$ cat src/rtl/l1_mem_pkg.sv
// l1_mem_pkg: shared arbiter state encodings, access sizes and grant IDs
// for the L1 miss-path memory arbiter.
package l1_mem_pkg;

    typedef enum logic [2:0] {
        ARB_IDLE    = 3'd0,
        ARB_I_ADDR  = 3'd1,
        ARB_I_DATA  = 3'd2,
        ARB_D_ADDR  = 3'd3,
        ARB_D_RDATA = 3'd4,
        ARB_D_WRESP = 3'd5
    } arb_state_e;

    localparam logic [1:0] SZ_B = 2'd0;
    localparam logic [1:0] SZ_H = 2'd1;
    localparam logic [1:0] SZ_W = 2'd2;

    localparam logic GNT_I = 1'b0;
    localparam logic GNT_D = 1'b1;

endpackage

$ cat src/rtl/l1_rr_pick2.sv
// l1_rr_pick2: two-requester round-robin picker; on a tie the requester
// that was not granted last wins.
module l1_rr_pick2
    import l1_mem_pkg::*;
(
    input  logic req_i,
    input  logic req_d,
    input  logic last_grant,
    output logic valid,
    output logic grant
);

    assign valid = req_i | req_d;
    assign grant = (req_i & req_d) ? ~last_grant : (req_d ? GNT_D : GNT_I);

endmodule

$ cat src/rtl/l1_mem_arbiter.sv
// l1_mem_arbiter: shares one downstream memory port between the L1 Icache and
// Dcache, holding the grant for a whole transaction and alternating on contention.
module l1_mem_arbiter
    import l1_mem_pkg::*;
#(
    parameter int IBEATS = 4,
    parameter int DBEATS = 4,
    parameter int CNT_W  = 4
) (
    input  logic        clk,
    input  logic        rstn,
    input  logic        icache_mem_req,
    input  logic [31:0] icache_mem_addr,
    output logic        mem_icache_addrOK,
    output logic        mem_icache_dataOK,
    output logic [31:0] mem_icache_data,
    input  logic        dcache_mem_req,
    input  logic        dcache_mem_wr,
    input  logic        dcache_mem_uncached,
    input  logic [1:0]  dcache_mem_size,
    input  logic [3:0]  dcache_mem_wstrb,
    input  logic [31:0] dcache_mem_addr,
    input  logic [31:0] dcache_mem_wdata,
    output logic        mem_dcache_addrOK,
    output logic        mem_dcache_dataOK,
    output logic        mem_dcache_bvalid,
    output logic [31:0] mem_dcache_data,
    output logic        arb_mem_req,
    output logic        arb_mem_wr,
    output logic [1:0]  arb_mem_size,
    output logic [3:0]  arb_mem_wstrb,
    output logic [7:0]  arb_mem_len,
    output logic [31:0] arb_mem_addr,
    output logic [31:0] arb_mem_wdata,
    input  logic        mem_arb_addrOK,
    input  logic        mem_arb_dataOK,
    input  logic        mem_arb_bvalid,
    input  logic [31:0] mem_arb_rdata
);

    localparam logic [7:0] ILEN = 8'(IBEATS - 1);
    localparam logic [7:0] DLEN = 8'(DBEATS - 1);

    arb_state_e       state_q, state_d, st;
    logic             last_grant_q, last_grant_d;
    logic [CNT_W-1:0] cnt_q, cnt_d;
    logic [7:0]       len_q, len_d;
    logic             pick_vld, pick_gnt, last_beat;

    l1_rr_pick2 u_pick (
        .req_i      (icache_mem_req),
        .req_d      (dcache_mem_req),
        .last_grant (last_grant_q),
        .valid      (pick_vld),
        .grant      (pick_gnt)
    );

    // Decoding from IDLE while rstn is low drops every handshake in the reset cycle itself.
    assign st        = rstn ? state_q : ARB_IDLE;
    assign last_beat = 8'(cnt_q) == len_q;

    always_comb begin
        state_d           = state_q;
        last_grant_d      = last_grant_q;
        cnt_d             = cnt_q;
        len_d             = len_q;
        arb_mem_req       = 1'b0;
        arb_mem_wr        = 1'b0;
        arb_mem_size      = 2'd0;
        arb_mem_wstrb     = 4'd0;
        arb_mem_len       = 8'd0;
        arb_mem_addr      = 32'd0;
        arb_mem_wdata     = 32'd0;
        mem_icache_addrOK = 1'b0;
        mem_icache_dataOK = 1'b0;
        mem_icache_data   = 32'd0;
        mem_dcache_addrOK = 1'b0;
        mem_dcache_dataOK = 1'b0;
        mem_dcache_bvalid = 1'b0;
        mem_dcache_data   = 32'd0;
        case (st)
            ARB_IDLE: if (pick_vld) state_d = (pick_gnt == GNT_D) ? ARB_D_ADDR : ARB_I_ADDR;
            ARB_I_ADDR: begin
                arb_mem_req       = 1'b1;
                arb_mem_size      = SZ_W;
                arb_mem_len       = ILEN;
                arb_mem_addr      = icache_mem_addr;
                mem_icache_addrOK = mem_arb_addrOK;
                if (mem_arb_addrOK) begin
                    state_d      = ARB_I_DATA;
                    last_grant_d = GNT_I;
                    cnt_d        = '0;
                    len_d        = ILEN;
                end
            end
            ARB_D_ADDR: begin
                arb_mem_req       = 1'b1;
                arb_mem_wr        = dcache_mem_wr;
                arb_mem_size      = dcache_mem_size;
                arb_mem_wstrb     = dcache_mem_wstrb;
                arb_mem_len       = (dcache_mem_wr | dcache_mem_uncached) ? 8'd0 : DLEN;
                arb_mem_addr      = dcache_mem_addr;
                arb_mem_wdata     = dcache_mem_wdata;
                mem_dcache_addrOK = mem_arb_addrOK;
                if (mem_arb_addrOK) begin
                    state_d      = dcache_mem_wr ? ARB_D_WRESP : ARB_D_RDATA;
                    last_grant_d = GNT_D;
                    cnt_d        = '0;
                    len_d        = arb_mem_len;
                end
            end
            ARB_I_DATA: begin
                mem_icache_dataOK = mem_arb_dataOK;
                mem_icache_data   = mem_arb_rdata;
                if (mem_arb_dataOK) begin
                    cnt_d = cnt_q + 1'b1;
                    if (last_beat) state_d = ARB_IDLE;
                end
            end
            ARB_D_RDATA: begin
                mem_dcache_dataOK = mem_arb_dataOK;
                mem_dcache_data   = mem_arb_rdata;
                if (mem_arb_dataOK) begin
                    cnt_d = cnt_q + 1'b1;
                    if (last_beat) state_d = ARB_IDLE;
                end
            end
            ARB_D_WRESP: begin
                mem_dcache_bvalid = mem_arb_bvalid;
                if (mem_arb_bvalid) state_d = ARB_IDLE;
            end
            default: state_d = ARB_IDLE;
        endcase
    end

    always_ff @(posedge clk) begin
        if (!rstn) begin
            state_q      <= ARB_IDLE;
            last_grant_q <= GNT_I;
            cnt_q        <= '0;
            len_q        <= '0;
        end else begin
            state_q      <= state_d;
            last_grant_q <= last_grant_d;
            cnt_q        <= cnt_d;
            len_q        <= len_d;
        end
    end

endmodule

$ cat config.mk
export PLATFORM = ihp-sg13g2
export DESIGN_NAME = l1_mem_arbiter
export DESIGN_NICKNAME = d
export VERILOG_FILES = /design/src/rtl/l1_mem_pkg.sv /design/src/rtl/l1_rr_pick2.sv /design/src/rtl/l1_mem_arbiter.sv
export SDC_FILE = /design/constraint.sdc
export NUM_CORES = 1
export LEC_CHECK = 0
export BUFFER_PORTS_ARGS = -buffer_cell sg13g2_buf_2
export CORE_ASPECT_RATIO = 1.2
export CORE_UTILIZATION = 36
export DETAILED_ROUTE_END_ITERATION = 6
export GPL_ROUTABILITY_DRIVEN = 0
export PLACE_DENSITY = 0.89
export SETUP_SLACK_MARGIN = 0.3
export SYNTH_ARGS = -nofsm -noshare
export SYNTH_HDL_FRONTEND = slang
export SYNTH_SLANG_ARGS = --single-unit
$ cat constraint.sdc
create_clock -name clk -period 2.2 [get_ports clk]
set_clock_uncertainty 0.2 [all_clocks]
set_input_delay 0.22 -clock clk [delete_from_list [all_inputs] [get_ports clk]]
set_output_delay 0.22 -clock clk [all_outputs]
set_load 0.05 [all_outputs]
======== Word level (Yosys, flattened, before mapping) ========
Cells that the tools add are included.
word-level totals
  word-level logic and storage cells ...... 66
  memories kept ........................... 0
  bits in writable memories ............... 0
  ROM bits ................................ 0
  latch bits .............................. 0
  bits of input ports ..................... 143
  register bits ........................... 16
cells by class
  multipliers ............................. 0
  order comparisons ....................... 0
  add/sub/neg operators ................... 1
  div/mod/pow operators ................... 0
  equality and inequality tests ........... 13
  bitwise operators ....................... 4
  shifts and indexed selects .............. 0
  reduce and logical (&&, ||, !) cells .... 8
  mux-type cells .......................... 36
operators with widths
  kind                                                    number
  2-to-1 mux 32 bit                                       3
  case mux 32 bit (2 select lines)                        1
  2-to-1 mux 3 bit                                        7
  2-to-1 mux 8 bit                                        2
  case mux 8 bit (2 select lines)                         1
  case mux 3 bit (5 select lines)                         1
  2-to-1 mux 1 bit                                        12
  2-to-1 mux 4 bit                                        3
  == test 4 x 8 -> 1 bit                                  1
  inequality test 2 bit (second input constant)           4
  case mux 2 bit (2 select lines)                         2
  case mux 4 bit (2 select lines)                         1
  == test 3 x 2 -> 1 bit (second input constant)          2
  == test 3 bit (second input constant)                   2
  inequality test 2 x 1 -> 1 bit (second input constant)  3
  AND reduction 3 bit                                     2
  AND reduction 6 bit                                     1
  adder 4 x 1 -> 4 bit (second input constant)            1
  2-to-1 mux 2 bit                                        2
  nonzero test 2 bit                                      2
  OR reduction 2 bit                                      2
  == test 3 x 1 -> 1 bit (second input constant)          1
  logical NOT 3 bit                                       1
  OR 1 bit                                                2
  3 further kinds                                         3

======== Logic depth before layout (Yosys ltp) ========
Gate-level depths: netlist of the first run.
  word-level depth ........................ 5
  depth in mapped cells ................... 7
  mapped depth without buffers ............ 6

======== Cells and area by module ========
From an unflattened synthesis of the first run, not the netlist that was laid out.
second synthesis, totals
  cell total of the unflattened synthesis .. 318
  area, all modules ....................... 3133.5 um^2
modules (own cells, without submodules)
  module          area each (um^2)  cells an instance  times used
  l1_mem_arbiter  3109.9            315                1
  l1_rr_pick2     23.6              3                  1

======== Least setup slack after synthesis of the first run ========
Ideal clock, no wire load.
  path type ............................... register to output
  from .................................... register state_q[0]
  to ...................................... output port arb_mem_len[1]
  path buffers ............................ 2
  path slack .............................. 0.486 ns
  data arrival time ....................... 1.294 ns
  cell stages (with the launch flop) ...... 7
  cell sequence ........................... dfrbpq_1 nand2_1 nand2b_1 buf_1 inv_1 and2_1 buf_1
on the way
  word-level cells in the longest chain between the ends .. 3
ends and longest elaborated chain
  element                                                                  line                   RTL
  from (decl)                                                              l1_mem_arbiter.sv:44   arb_state_e state_q, state_d, st;
  from (signal assigned)                                                   l1_mem_arbiter.sv:143  state_q <= state_d;
  2-to-1 mux 3 bit (*)                                                     l1_mem_arbiter.sv:59   assign st = rstn ? state_q : ARB_IDLE;
  == test 3 x 2 -> 1 bit / == test 3 x 1 -> 1 bit (equally long branches)  l1_mem_arbiter.sv:81   case (st)
  case mux 2 bit (2 select lines) (*)                                      l1_mem_arbiter.sv:81
  to (decl)                                                                l1_mem_arbiter.sv:32   output logic [7:0] arb_mem_len,
Every way passes the cells marked *; elsewhere a longest branch is shown, timed or not.

======== Worst setup path in the final report of the first run ========
  from .................................... register state_q[2]
  to ...................................... output port arb_mem_wdata[1]
on the way
  word-level cells in the longest chain between the ends .. 3
ends and longest elaborated chain
  element                 line                  RTL
  2-to-1 mux 3 bit        l1_mem_arbiter.sv:59
  == test 3 x 2 -> 1 bit  l1_mem_arbiter.sv:81
  2-to-1 mux 32 bit       l1_mem_arbiter.sv:81
  to (decl)               l1_mem_arbiter.sv:34  output logic [31:0] arb_mem_wdata,
Every way passes these cells.

==> results of run 1 <==
-- worst paths after layout --
| check | from | to | slack, ns | depth (start not counted) |
|---|---|---|---|---|
| worst max register to register | state_q[2] | state_q[0] | 0.72 | 5 |
| worst min-delay path | mem_arb_addrOK | len_q[0] | 0.08 | 3 |
| worst min register to register | last_grant_q | last_grant_q | 0.11 | 2 |
| worst max-delay path | state_q[2] | arb_mem_wdata[1] | 0.40 | 6 |
-- registers in the layout (all words and copies together) (netlist names) --
| name | cells |
|---|---|
| state_q | 3 |
| len_q | 1 |
| cnt_q | 4 |
| last_grant_q | 1 |
-- cell usage in the layout, fill, tap and decap left out, drive strengths merged --
cell | netlist | layout
buf | 29 | 319
nor2b | 2 | 2
nand3b | 2 | 2
nand2b | 7 | 7
o21ai | 4 | 4
or3 | 1 | 1
nand3 | 3 | 3
and2 | 138 | 138
dfrbpq | 9 | 9
a21o | 4 | 4
nor3 | 7 | 7
a22oi | 2 | 2
nand4 | 2 | 2
tielo | 1 | 6
tiehi | 1 | 9
and3 | 1 | 1
nand2 | 5 | 5
a221oi | 2 | 2
inv | 9 | 10
nor2 | 41 | 41
a21oi | 45 | 45
-- cells by family (layout without fill, tap and decap cells) --
group	Yosys count	count (layout)
AND/OR/NAND/NOR	209	209
AO/OA/AOI/OAI	57	57
buffers and inverters	38	329
flip-flops	9	9
other	2	15
-- layer usage --
metal | up-vias | part of all wire, %
Metal1 | 1593 | -
Metal2 | 1336 | 50
Metal3 | 81 | 47
Metal4 | 2 | 3.0
Metal5 | - | 0.058
-- timing repair --
item / in CTS / in global routing
endpoints found under the setup margin: 0 / 61
endpoints found under the hold margin: 0 / 0
resized for setup: 0 / 5
-- area by class of cell --
| class | count | area, sq um | share of cell area (%) |
|---|---|---|---|
| multi-input combinational | 266 | 2400 | 41.0 |
| clock inverter | 1 | 5.44 | 0.0928 |
| timing repair buffer | 316 | 2810 | 48.0 |
| sequential | 9 | 441 | 7.52 |
| tie | 15 | 109 | 1.86 |
| clock buffer | 3 | 43.5 | 0.743 |
| inverter | 9 | 49.0 | 0.835 |
-- tightest hold or removal path, cell delays in order --
cell and delay, ns:
buf_2 0.08, a21oi_1 0.08, nor3_1 0.04
-- power breakdown --
group	total, W	internal (W)	switching [W]
Combinational	0.000662	0.000234	0.000428
Clock	0.0000925	0.0000514	0.0000410
Sequential	0.000250	0.000239	0.0000113
-- per-stage QoR --
step                instance area [sq um]  hold WS [ns]  setup WS [ns]  total power, W
floorplan                            3200        0.0778          0.486        0.000673
global placement                     5800        0.0916          0.572        0.000895
detailed placement                   5800        0.0978          0.498        0.000906
CTS                                  5850        0.0694          0.334         0.00100
global route                         5860        0.0716          0.259         0.00106
finish                               5860        0.0797          0.396         0.00100
==> impl_results.md, run 1 <==
- Outcome: finished, final reports clean
- Largest area contributor in the synthesized netlist: and2_1
- Top cell by count, worst path: buf_1
- Post-synth top area share: 40.4%
- Number of inserted diodes: 0
- Pin slew with the least headroom to its limit: 0.326 ns
- Final Cycle Share: 82.0%
- Final design utilization: 70.6%
- Hold-fix buffers, CTS: 0
- Cell-by-cell trace of the critical path: nand2b_1 > nor2_2 > buf_1 > buf_1 > and2_1 > buf_2
- WL Metal2: 7.69 mm
- Via count of the first global-routing pass: 2907
- Area Overhead vs Synth: 89.0%
- Type of the worst min-delay path: in2reg
- Post-CTS Repair Setup Buffers: 0
- Top_reg_cell synth: dfrbpq_1
- Fill cells: 456
- Compound-Gate Fraction of Synth Area: 17.8%
- CTS tree: built
- Synthesized-area fraction occupied by xor and xnor cells: 0%
- Classification of the worst setup path: reg2out
- Die Footprint: 16400 sq um
- GRT Metal3 Usage: 19.1%
- Pins over their fanout limit: 0
- CP bufs+invs: 3
- Areal power density over the cells: 171 nW/um^2
- Drt initial violations: 199
- Proportion of synthesized chip area in sequential cells: 14.2%
- Routed len/inst: 25.0 um
- Number of standard cells in the final layout excluding fillers: 619
- Site Rows: 26
- CTS clock-pin slew for the worst setup and hold paths: 0.04 ns
- Top cells by area in the synthesized netlist: and2_1, dfrbpq_1, a21oi_1, nor2_1, buf_1
- All-layer global routing usage: 12.0%
- Total instance count after detailed placement: 615
- Final count of negative-setup-slack endpoints: 0
- Global-route wire length before repair: 21.3 mm
- Number of top-level design ports: 292
- WL Metal3: 7.32 mm
- Die height: 137 um
- Floorplan core area: 8300 sq um
- Final worst path period need: 1.80 ns
- Metal4 wirelength from detailed routing: 465 um
- Setup TNS: 0 ns
- Total clock sinks: 9
- Largest delay contributor family on the critical path: buffers and inverters
- Number of warnings issued by yosys: 1
- Synth Register Bits: 9
- CP max stage delay: 0.24 ns
- Max-Cap Viols: 0
- Critical Path RT: 1.78 ns
- Share of final-layout standard cells stronger than drive strength 1: 47.7%
- Leakage: 194 nW
- Tap cells: 0
- Worst rel slew slack: 87.0%
- Main combinational cell family by area after synthesis: simple AND/OR/NAND/NOR gates
- Cell types with the highest counts after synthesis: and2_1, a21oi_1, nor2_1
- Cell with the most instances after synthesis: and2_1
- Worst EP arrival: 1.38 ns
- Max-slew violation total from the final report: 0
- Total number of nets in the final design: 763
- Number of buffers added on ports: 285
- Crit path launch type: flop
- Highest-utilization routing layer at the global route stage: Metal2
- Antenna Nets Post-Route: 0
- Initial cell density of the core: 37.4%
- Clk root buf: buf_4
- Synthesized netlist cell count: 315
- Per-instance average area after synthesis: 9.85 sq um
- H-tree depth reported by CTS: 1
- Total length of routed wires: 15.5 mm
- Peak Freq: 554 MHz
- Max clock buf depth: 2
- Latest clock arrival within the worst-skew pair: 0.17 ns
- Die X: 120 um
- Count of final hold-check violations: 0
- Mapped Area: 3100 sq um
- Simple logic cell fraction of the synthesized area: 59.2%
- Maximum resistive drop on vdd: 1.79 mV
- 1st-pass router iterations: 4
- Detailed placer's ending HPWL: 14.1 mm
- Largest net degree at the start of global routing: 9
- Antenna violations before repair: 0
- CP Capture Type: primary output
- Remaining design rule violation count: 0
- Setup repair after global routing missed its margin: true
- TritonCTS Buffers: 3
- Overflow left after global routing: 0
- Metal2 GRT Util: 29.9%
- Cell with the largest stage delay on the worst path: dfrbpq_1
- Total via count in the routed design: 3012
- Multiplexer share of the synthesized area: 0%
- Number of distinct library cells after synthesis: 23
- Metal4 track demand over resource in global routing: 0.148%
- Vias per Instance: 4.87
- Largest fanout on the critical path: 8
Note: power is estimated with default switching activity, not from simulation.
==> run 2, diff against run 1 <==
CORE_UTILIZATION = 30   (was 36)
PLACE_DENSITY = 0.79   (was 0.89)
clock period = 1.6 ns   (was 2.2 ns; I/O delays follow)
==> run 2 against run 1 <==
Register-to-register slack got worse by 0.59 ns. Global-route usage increased by 3.8 points. Critical path depth unchanged. Cell count increased by 7.1%. Sequential power increased by 38%. Critical path type unchanged. Largest power group unchanged.
==> impl_results.md, run 2 (synthesized netlist as in run 1, its figures left out) <==
- Share of final-layout standard cells stronger than drive strength 1: 69.2% (was 47.7%)
- Total via count in the routed design: 3989 (was 3012)
- Metal4 wirelength from detailed routing: 2.51 mm (was 465 um)
- Setup repair after global routing missed its margin: true (unchanged)
- Worst rel slew slack: 92.3% (was 87.0%)
- H-tree depth reported by CTS: 1 (unchanged)
- Fill cells: 187 (was 456)
- Leading cell types in the layout, fill and taps excluded: buf_8, buf_2, and2_1 (was buf_2, and2_1, a21oi_1)
- Register containing the most flip-flops in the final layout: cnt_q (unchanged)
- Die height: 146 um (was 137 um)
- Final Cycle Share: 92.2%
- Final design utilization: 93.9% (was 70.6%)
- Antenna violations before repair: 0 (unchanged)
- Latest clock arrival within the worst-skew pair: 0.17 ns (about the same)
- Worst EP arrival: 1.12 ns (was 1.38 ns)
- Initial cell density of the core: 30.7% (was 37.4%)
- Max-Cap Viols: 0 (unchanged)
- TritonCTS Buffers: 3 (unchanged)
- Die X: 128 um (was 120 um)
- Setup TNS: 0 ns (unchanged)
- Floorplan core area: 10100 sq um (was 8300 sq um)
- Crit path launch type: flop (unchanged)
- Outcome: finished, final reports clean (unchanged)
- Via count of the first global-routing pass: 3656 (was 2907)
- CTS tree: built (unchanged)
- WHS: 0.0705 ns (was 0.0797 ns)
- Vias per Instance: 6.02 (was 4.87)
- Largest fanout on the critical path: 7 (was 8)
- Global-route wire length before repair: 31.7 mm (was 21.3 mm)
- Overflow left after global routing: 0 (unchanged)
- Max clock buf depth: 2 (unchanged)
- Hold-fix buffers, CTS: 0 (unchanged)
- Die Footprint: 18700 sq um (was 16400 sq um)
- Most common cell after layout, fill and taps aside: buf_8 (was buf_2)
- All-layer global routing usage: 15.8% (was 12.0%)
- Routed len/inst: 38.1 um (was 25.0 um)
- 1st-pass router iterations: 5 (was 4)
- Number of buffers added on ports: 285 (unchanged)
- Worst reg2reg path endpoint: state_q[0] (unchanged)
- WL Metal2: 12.1 mm (was 7.69 mm)
- Pins over their fanout limit: 0 (unchanged)
- Total instance count after detailed placement: 626 (was 615)
- Total clock sinks: 9 (unchanged)
- Worst-case reg-to-reg path depth: 8 (was 5)
- Total length of routed wires: 25.2 mm (was 15.5 mm)
- Max-slew violation total from the final report: 0 (unchanged)
- Max reg flops: 4 (unchanged)
- Final count of negative-setup-slack endpoints: 0 (unchanged)
- CP Capture Type: primary output (unchanged)
- CTS clock-pin slew for the worst setup and hold paths: 0.04 ns (about the same)
- Critical Path RT: 1.24 ns (was 1.78 ns)
- Tap cells: 0 (unchanged)
- Pin slew with the least headroom to its limit: 0.194 ns (was 0.326 ns)
- Classification of the worst setup path: reg2out (unchanged)
- Number of standard cells in the final layout excluding fillers: 663 (was 619)
- Area Overhead vs Synth: 206% (was 89.0%)
- Count of final hold-check violations: 0 (unchanged)
- Antenna Nets Post-Route: 0 (unchanged)
- Registers with the most flip-flops: cnt_q (4), state_q (3) (unchanged)
- Detailed placer's ending HPWL: 14.2 mm (was 14.1 mm)
- Top Metal Used: Metal5 (unchanged)
- Total number of nets in the final design: 807 (was 763)
- Clk root buf: buf_4 (unchanged)
- Power Total: 0.00209 W (was 0.00100 W)
- Remaining design rule violation count: 0 (unchanged)
- Type of the worst min-delay path: in2reg (unchanged)
- Worst reg-to-reg setup slack: 0.13 ns (was 0.72 ns)
- Site Rows: 29 (was 26)
- Number of top-level design ports: 292 (unchanged)
- WL Metal3: 10.6 mm (was 7.32 mm)
- Areal power density over the cells: 220 nW/um^2 (was 171 nW/um^2)
- End of the critical path: arb_mem_wdata[29] (was arb_mem_wdata[1])
- Largest net degree at the start of global routing: 9 (unchanged)
- Drt initial violations: 619 (was 199)
- Maximum resistive drop on vdd: 2.65 mV (was 1.79 mV)
- Leakage: 239 nW (was 194 nW)
- Number of inserted diodes: 0 (unchanged)
- Beginning of the critical path: state_q[2] (unchanged)
- Peak Freq: 678 MHz
- Beginning of the worst register-to-register path: state_q[0] (was state_q[2])
- Final worst path period need: 1.48 ns
run 2: power by group:
part           switching [W]  total (W)  internal, W
registers          0.0000151   0.000346     0.000331
logic               0.000814    0.00162     0.000801
clock network      0.0000583   0.000129    0.0000708
run 2: per-stage QoR:
stage / cell area [sq um] / worst slack [ns]
global route: 9490 / 0.0487
global placement: 5940 / 0.196
CTS: 8830 / 0.185
floorplan: 3250 / 0.187
finish: 9490 / 0.124
detailed placement: 5940 / 0.136
run 2: how the worst min path moves through the flow:
stage / slack (ns) / depth (start not counted) / from / to
after floorplan: 0.08 / 2 / last_grant_q / last_grant_q
after global routing: 0.07 / 3 / mem_arb_addrOK / len_q[0]
after detailed placement: 0.1 / 2 / last_grant_q / last_grant_q
after CTS: 0.02 / 3 / mem_arb_addrOK / len_q[0]
after global placement: 0.09 / 2 / len_q[0] / len_q[0]
final: 0.07 / 3 / mem_arb_addrOK / len_q[0]
run 2: final cells by class:
class | count | area, sq um | area share (%)
flip-flops and latches | 9 | 448 | 4.72
repair buffers | 360 | 6120 | 64.5
clock inverters | 1 | 5.44 | 0.0574
multi-input cells | 266 | 2700 | 28.5
tie cells | 15 | 109 | 1.15
clock buffers | 3 | 43.5 | 0.459
inverters | 9 | 63.5 | 0.669
run 2: routing by layer:
layer / up-vias / track usage, %
Metal3: 369 / 22.2
Metal1: 1687 / -
Metal4: 10 / 1.51
Metal2: 1923 / 41.7
Metal5: - / 0
run 2: worst max-delay path, stage by stage, from the launching register on:
cell and delay [ns]:
dfrbpq_2 0.21, nand2b_2 0.15, nor2_2 0.14, buf_8 0.14, buf_16 0.08, and2_2 0.13
buf_8 0.10
run 2: timing repair:
item | CTS | global route
endpoints found under the hold margin | 0 | 0
pin swaps | 111 | 27
gates cloned | 0 | 0
setup buffers | 27 | 6
endpoints found under the setup margin | 145 | 151
gates resized for setup | 396 | 92
==> run 3, diff against run 2 <==
ABC_AREA = 1   (was unset)
clock period = 1.21 ns   (was 1.6 ns; I/O delays follow)
==> run 3 against run 2 <==
Global-route usage up 0.70 points. Critical path type unchanged. Clock power increased by 28%. Highest routed layer unchanged. Sequential power grew 52%. Total power grew 91%. Largest power group unchanged. Critical path depth grew 2. Sequential share of layout area hardly changed. Synthesized area up 0.47%. Setup slack lost 0.43 ns. The run now ends with setup timing unresolved. Clock-buffer cell count stayed put.
==> impl_results.md, run 3 <==
- Outcome: complete, but fails checks (was finished, final reports clean)
- Violations in the final reports: setup timing
- Largest area contributor in the synthesized netlist: nor2_1 (was and2_1)
- Die Footprint: 18800 sq um (was 18700 sq um)
- Maximum resistive drop on vdd: 7.12 mV (was 2.65 mV)
- Initial cell density of the core: 30.7% (about the same)
- Drt initial violations: 410 (was 619)
- Registers with the most flip-flops: cnt_q (4), state_q (3) (unchanged)
- Leakage: 224 nW (was 239 nW)
- Number of top-level design ports: 292 (unchanged)
- Post-layout instance area: 9360 sq um (was 9490 sq um)
- Total length of routed wires: 23.7 mm (was 25.2 mm)
- Cell with the most instances after synthesis: nor2_1 (was and2_1)
- Final design utilization: 92.2% (was 93.9%)
- Via count of the first global-routing pass: 3840 (was 3656)
- Worst-case reg-to-reg path depth: 12 (was 8)
- Vias per Instance: 5.42 (was 6.02)
- Placed inst area: 6670 sq um (was 5940 sq um)
- Max clock buf depth: 2 (unchanged)
- Cell-by-cell trace of the critical path: inv_2 > nand3_1 > buf_4 > nor2_2 > buf_4 > nand2_1 > o21ai_1 > buf_4 (was nand2b_2 > nor2_2 > buf_8 > buf_16 > and2_2 > buf_8)
- Peak Freq: 659 MHz
- Share of final-layout standard cells stronger than drive strength 1: 67.0% (was 69.2%)
- Site Rows: 29 (unchanged)
- Fill cells: 236 (was 187)
- Worst reg-to-reg setup slack: -0.29 ns (was 0.13 ns)
- Count of final hold-check violations: 0 (unchanged)
- CTS tree: built (unchanged)
- Cell types with the highest counts after synthesis: nor2_1, inv_1, nand2_1 (was and2_1, a21oi_1, nor2_1)
- Classification of the worst setup path: reg2out (unchanged)
- Crit path launch type: flop (unchanged)
- Most common cell after layout, fill and taps aside: buf_2 (was buf_8)
- Total number of nets in the final design: 871 (was 807)
- Number of inserted diodes: 0 (unchanged)
- Number of warnings issued by yosys: 1 (unchanged)
- Leading cell types in the layout, fill and taps excluded: buf_2, buf_8, inv_1 (was buf_8, buf_2, and2_1)
- Number of buffers added on ports: 285 (unchanged)
- Worst hold path endpoint: len_q[0] (unchanged)
- Largest fanout on the critical path: 8 (was 7)
- Mapped Area: 3120 sq um (was 3100 sq um)
- Total via count in the routed design: 3943 (was 3989)
- 1st-pass router iterations: 5 (unchanged)
- Hold wc startpoint: dcache_mem_uncached (was mem_arb_addrOK)
- Global-route wire length before repair: 32.8 mm (was 31.7 mm)
- Final Cycle Share: 125%
- Top_reg_cell synth: dfrbpq_1 (unchanged)
- Clk root buf: buf_4 (unchanged)
- Max reg flops: 4 (unchanged)
- Areal power density over the cells: 426 nW/um^2 (was 220 nW/um^2)
- Total clock sinks: 9 (unchanged)
- Detailed placer's ending HPWL: 15.2 mm (was 14.2 mm)
- Latest clock arrival within the worst-skew pair: 0.17 ns (about the same)
- Final worst path period need: 1.52 ns
- TritonCTS Buffers: 3 (unchanged)
- Synth Register Bits: 9 (unchanged)
- Top cell by count, worst path: buf_4 (was buf_8)
- Register containing the most flip-flops in the final layout: cnt_q (unchanged)
- Main combinational cell family by area after synthesis: simple AND/OR/NAND/NOR gates (unchanged)
- Cell with the largest stage delay on the worst path: dfrbpq_2 (unchanged)
- Worst EP arrival: 1.20 ns (was 1.12 ns)
- Simple logic cell fraction of the synthesized area: 51.7% (was 59.2%)
- Largest net degree at the start of global routing: 9 (unchanged)
- Routed len/inst: 32.6 um (was 38.1 um)
- Pin slew with the least headroom to its limit: 0.192 ns (was 0.194 ns)
- Setup repair after global routing missed its margin: true (unchanged)
- Worst reg2reg path endpoint: cnt_q[3] (was state_q[0])
- Antenna violations before repair: 0 (unchanged)
- Tap cells: 0 (unchanged)
- Compound-Gate Fraction of Synth Area: 13.0% (was 17.8%)
- Beginning of the worst register-to-register path: state_q[2] (was state_q[0])
- Pins over their fanout limit: 0 (unchanged)
- All-layer global routing usage: 16.5% (was 15.8%)
- Post-synth top area share: 20.7% (was 40.4%)
- Die height: 147 um (was 146 um)
- Multiplexer share of the synthesized area: 0% (unchanged)
- Worst rel slew slack: 92.3% (about the same)
- Critical Path RT: 0.89 ns (was 1.24 ns)
- Proportion of synthesized chip area in sequential cells: 14.1% (was 14.2%)
- CP max stage delay: 0.19 ns (was 0.21 ns)
- Remaining design rule violation count: 0 (unchanged)
- Number of distinct library cells after synthesis: 23 (unchanged)
- Per-instance average area after synthesis: 8.54 sq um (was 9.85 sq um)
- Power Total: 0.00399 W (was 0.00209 W)
- H-tree depth reported by CTS: 1 (unchanged)
- Top cells by area in the synthesized netlist: nor2_1, dfrbpq_1, inv_1, nand2_1, nor2b_1 (was and2_1, dfrbpq_1, a21oi_1, nor2_1, buf_1)
- Type of the worst min-delay path: in2reg (unchanged)
- CP Capture Type: primary output (unchanged)
- Post-Place Setup Slack: -0.183 ns (was 0.136 ns)
- Number of stages on the worst hold path: 3 (unchanged)
- Die X: 128 um (about the same)
- Max-slew violation total from the final report: 0 (unchanged)
- Antenna Nets Post-Route: 0 (unchanged)
- Hold-fix buffers, CTS: 0 (unchanged)
- Max-Cap Viols: 0 (unchanged)
- Floorplan core area: 10200 sq um (was 10100 sq um)
- Synthesized-area fraction occupied by xor and xnor cells: 0% (unchanged)
- PnR worst setup slack: -0.306 ns (was 0.124 ns)
- Overflow left after global routing: 0 (unchanged)
- Synthesized netlist cell count: 365 (was 315)
- CTS clock-pin slew for the worst setup and hold paths: 0.04 ns (about the same)
- Area Overhead vs Synth: 200% (was 206%)
- Final count of negative-setup-slack endpoints: 152 (was 0)
run 3: power breakdown:
| part | internal [W] | switching (W) |
|---|---|---|
| clock network | 0.0000934 | 0.0000720 |
| logic | 0.00153 | 0.00177 |
| registers | 0.000495 | 0.0000315 |
| total | 0.00212 | 0.00187 |
run 3: how the worst max path moves through the flow:
| stage | slack (ns) | cells after the start | end | from |
|---|---|---|---|---|
| after floorplan | -0.13 | 7 | arb_mem_addr[11] | state_q[2] |
| after global placement | -0.14 | 7 | arb_mem_addr[25] | rstn |
| after detailed placement | -0.18 | 7 | arb_mem_addr[29] | rstn |
| after CTS | -0.23 | 9 | arb_mem_wdata[11] | state_q[2] |
| after global routing | -0.38 | 9 | arb_mem_addr[15] | state_q[2] |
| final | -0.31 | 8 | arb_mem_addr[26] | state_q[2] |
run 3: metal layers:
metal,global-route usage [%],vias to the layer above,wire length [um],part of all wire (%)
Metal1,-,1778,-,-
Metal2,41.4,1897,11400,48
Metal3,23.9,262,10100,42
Metal4,2.75,6,2190,9.2
Metal5,0,-,28,0.12
run 3: layout make-up:
type                       instances  area (sq um)  share of cell area, %
clock inverter                     1          5.44                 0.0582
tie                               15           109                   1.16
sequential                         9           446                   4.77
timing repair buffer             371          5770                   61.7
inverter                          80           457                   4.88
multi-input combinational        248          2530                   27.0
clock buffer                       3          43.5                  0.465
run 3: what timing repair did:
action / 4_1_cts / 5_1_grt
setup endpoints to repair: 152 / 152
gates resized for setup: 309 / 33
setup buffers: 21 / 5
pin swaps: 16 / 12
run 3: metrics by stage:
step	TNS (ns)	hold WS [ns]	std cells
after global placement	-7.71	0.0923	697
after detailed placement	-11.75	0.104	697
final	-35.09	0.0334	727
after global routing	-44.30	0.0336	727
after CTS	-24.45	0.0183	722
after floorplan	-4.43	0.0606	378
run 3: critical path: cells and delay by family (launching register included):
| family | cells | cell delay, ns |
|---|---|---|
| buffers and inverters | 4 | 0.48 |
| AOI/OAI and AO/OA | 1 | 0.07 |
| and+or+nand+nor | 3 | 0.28 |
| DFF | 1 | 0.19 |
run 3: cell families after synthesis:
family,count (synthesis)
buffers and inverters,106
and+or+nand+nor,205
other,2
DFF,9
AOI/OAI and AO/OA,43
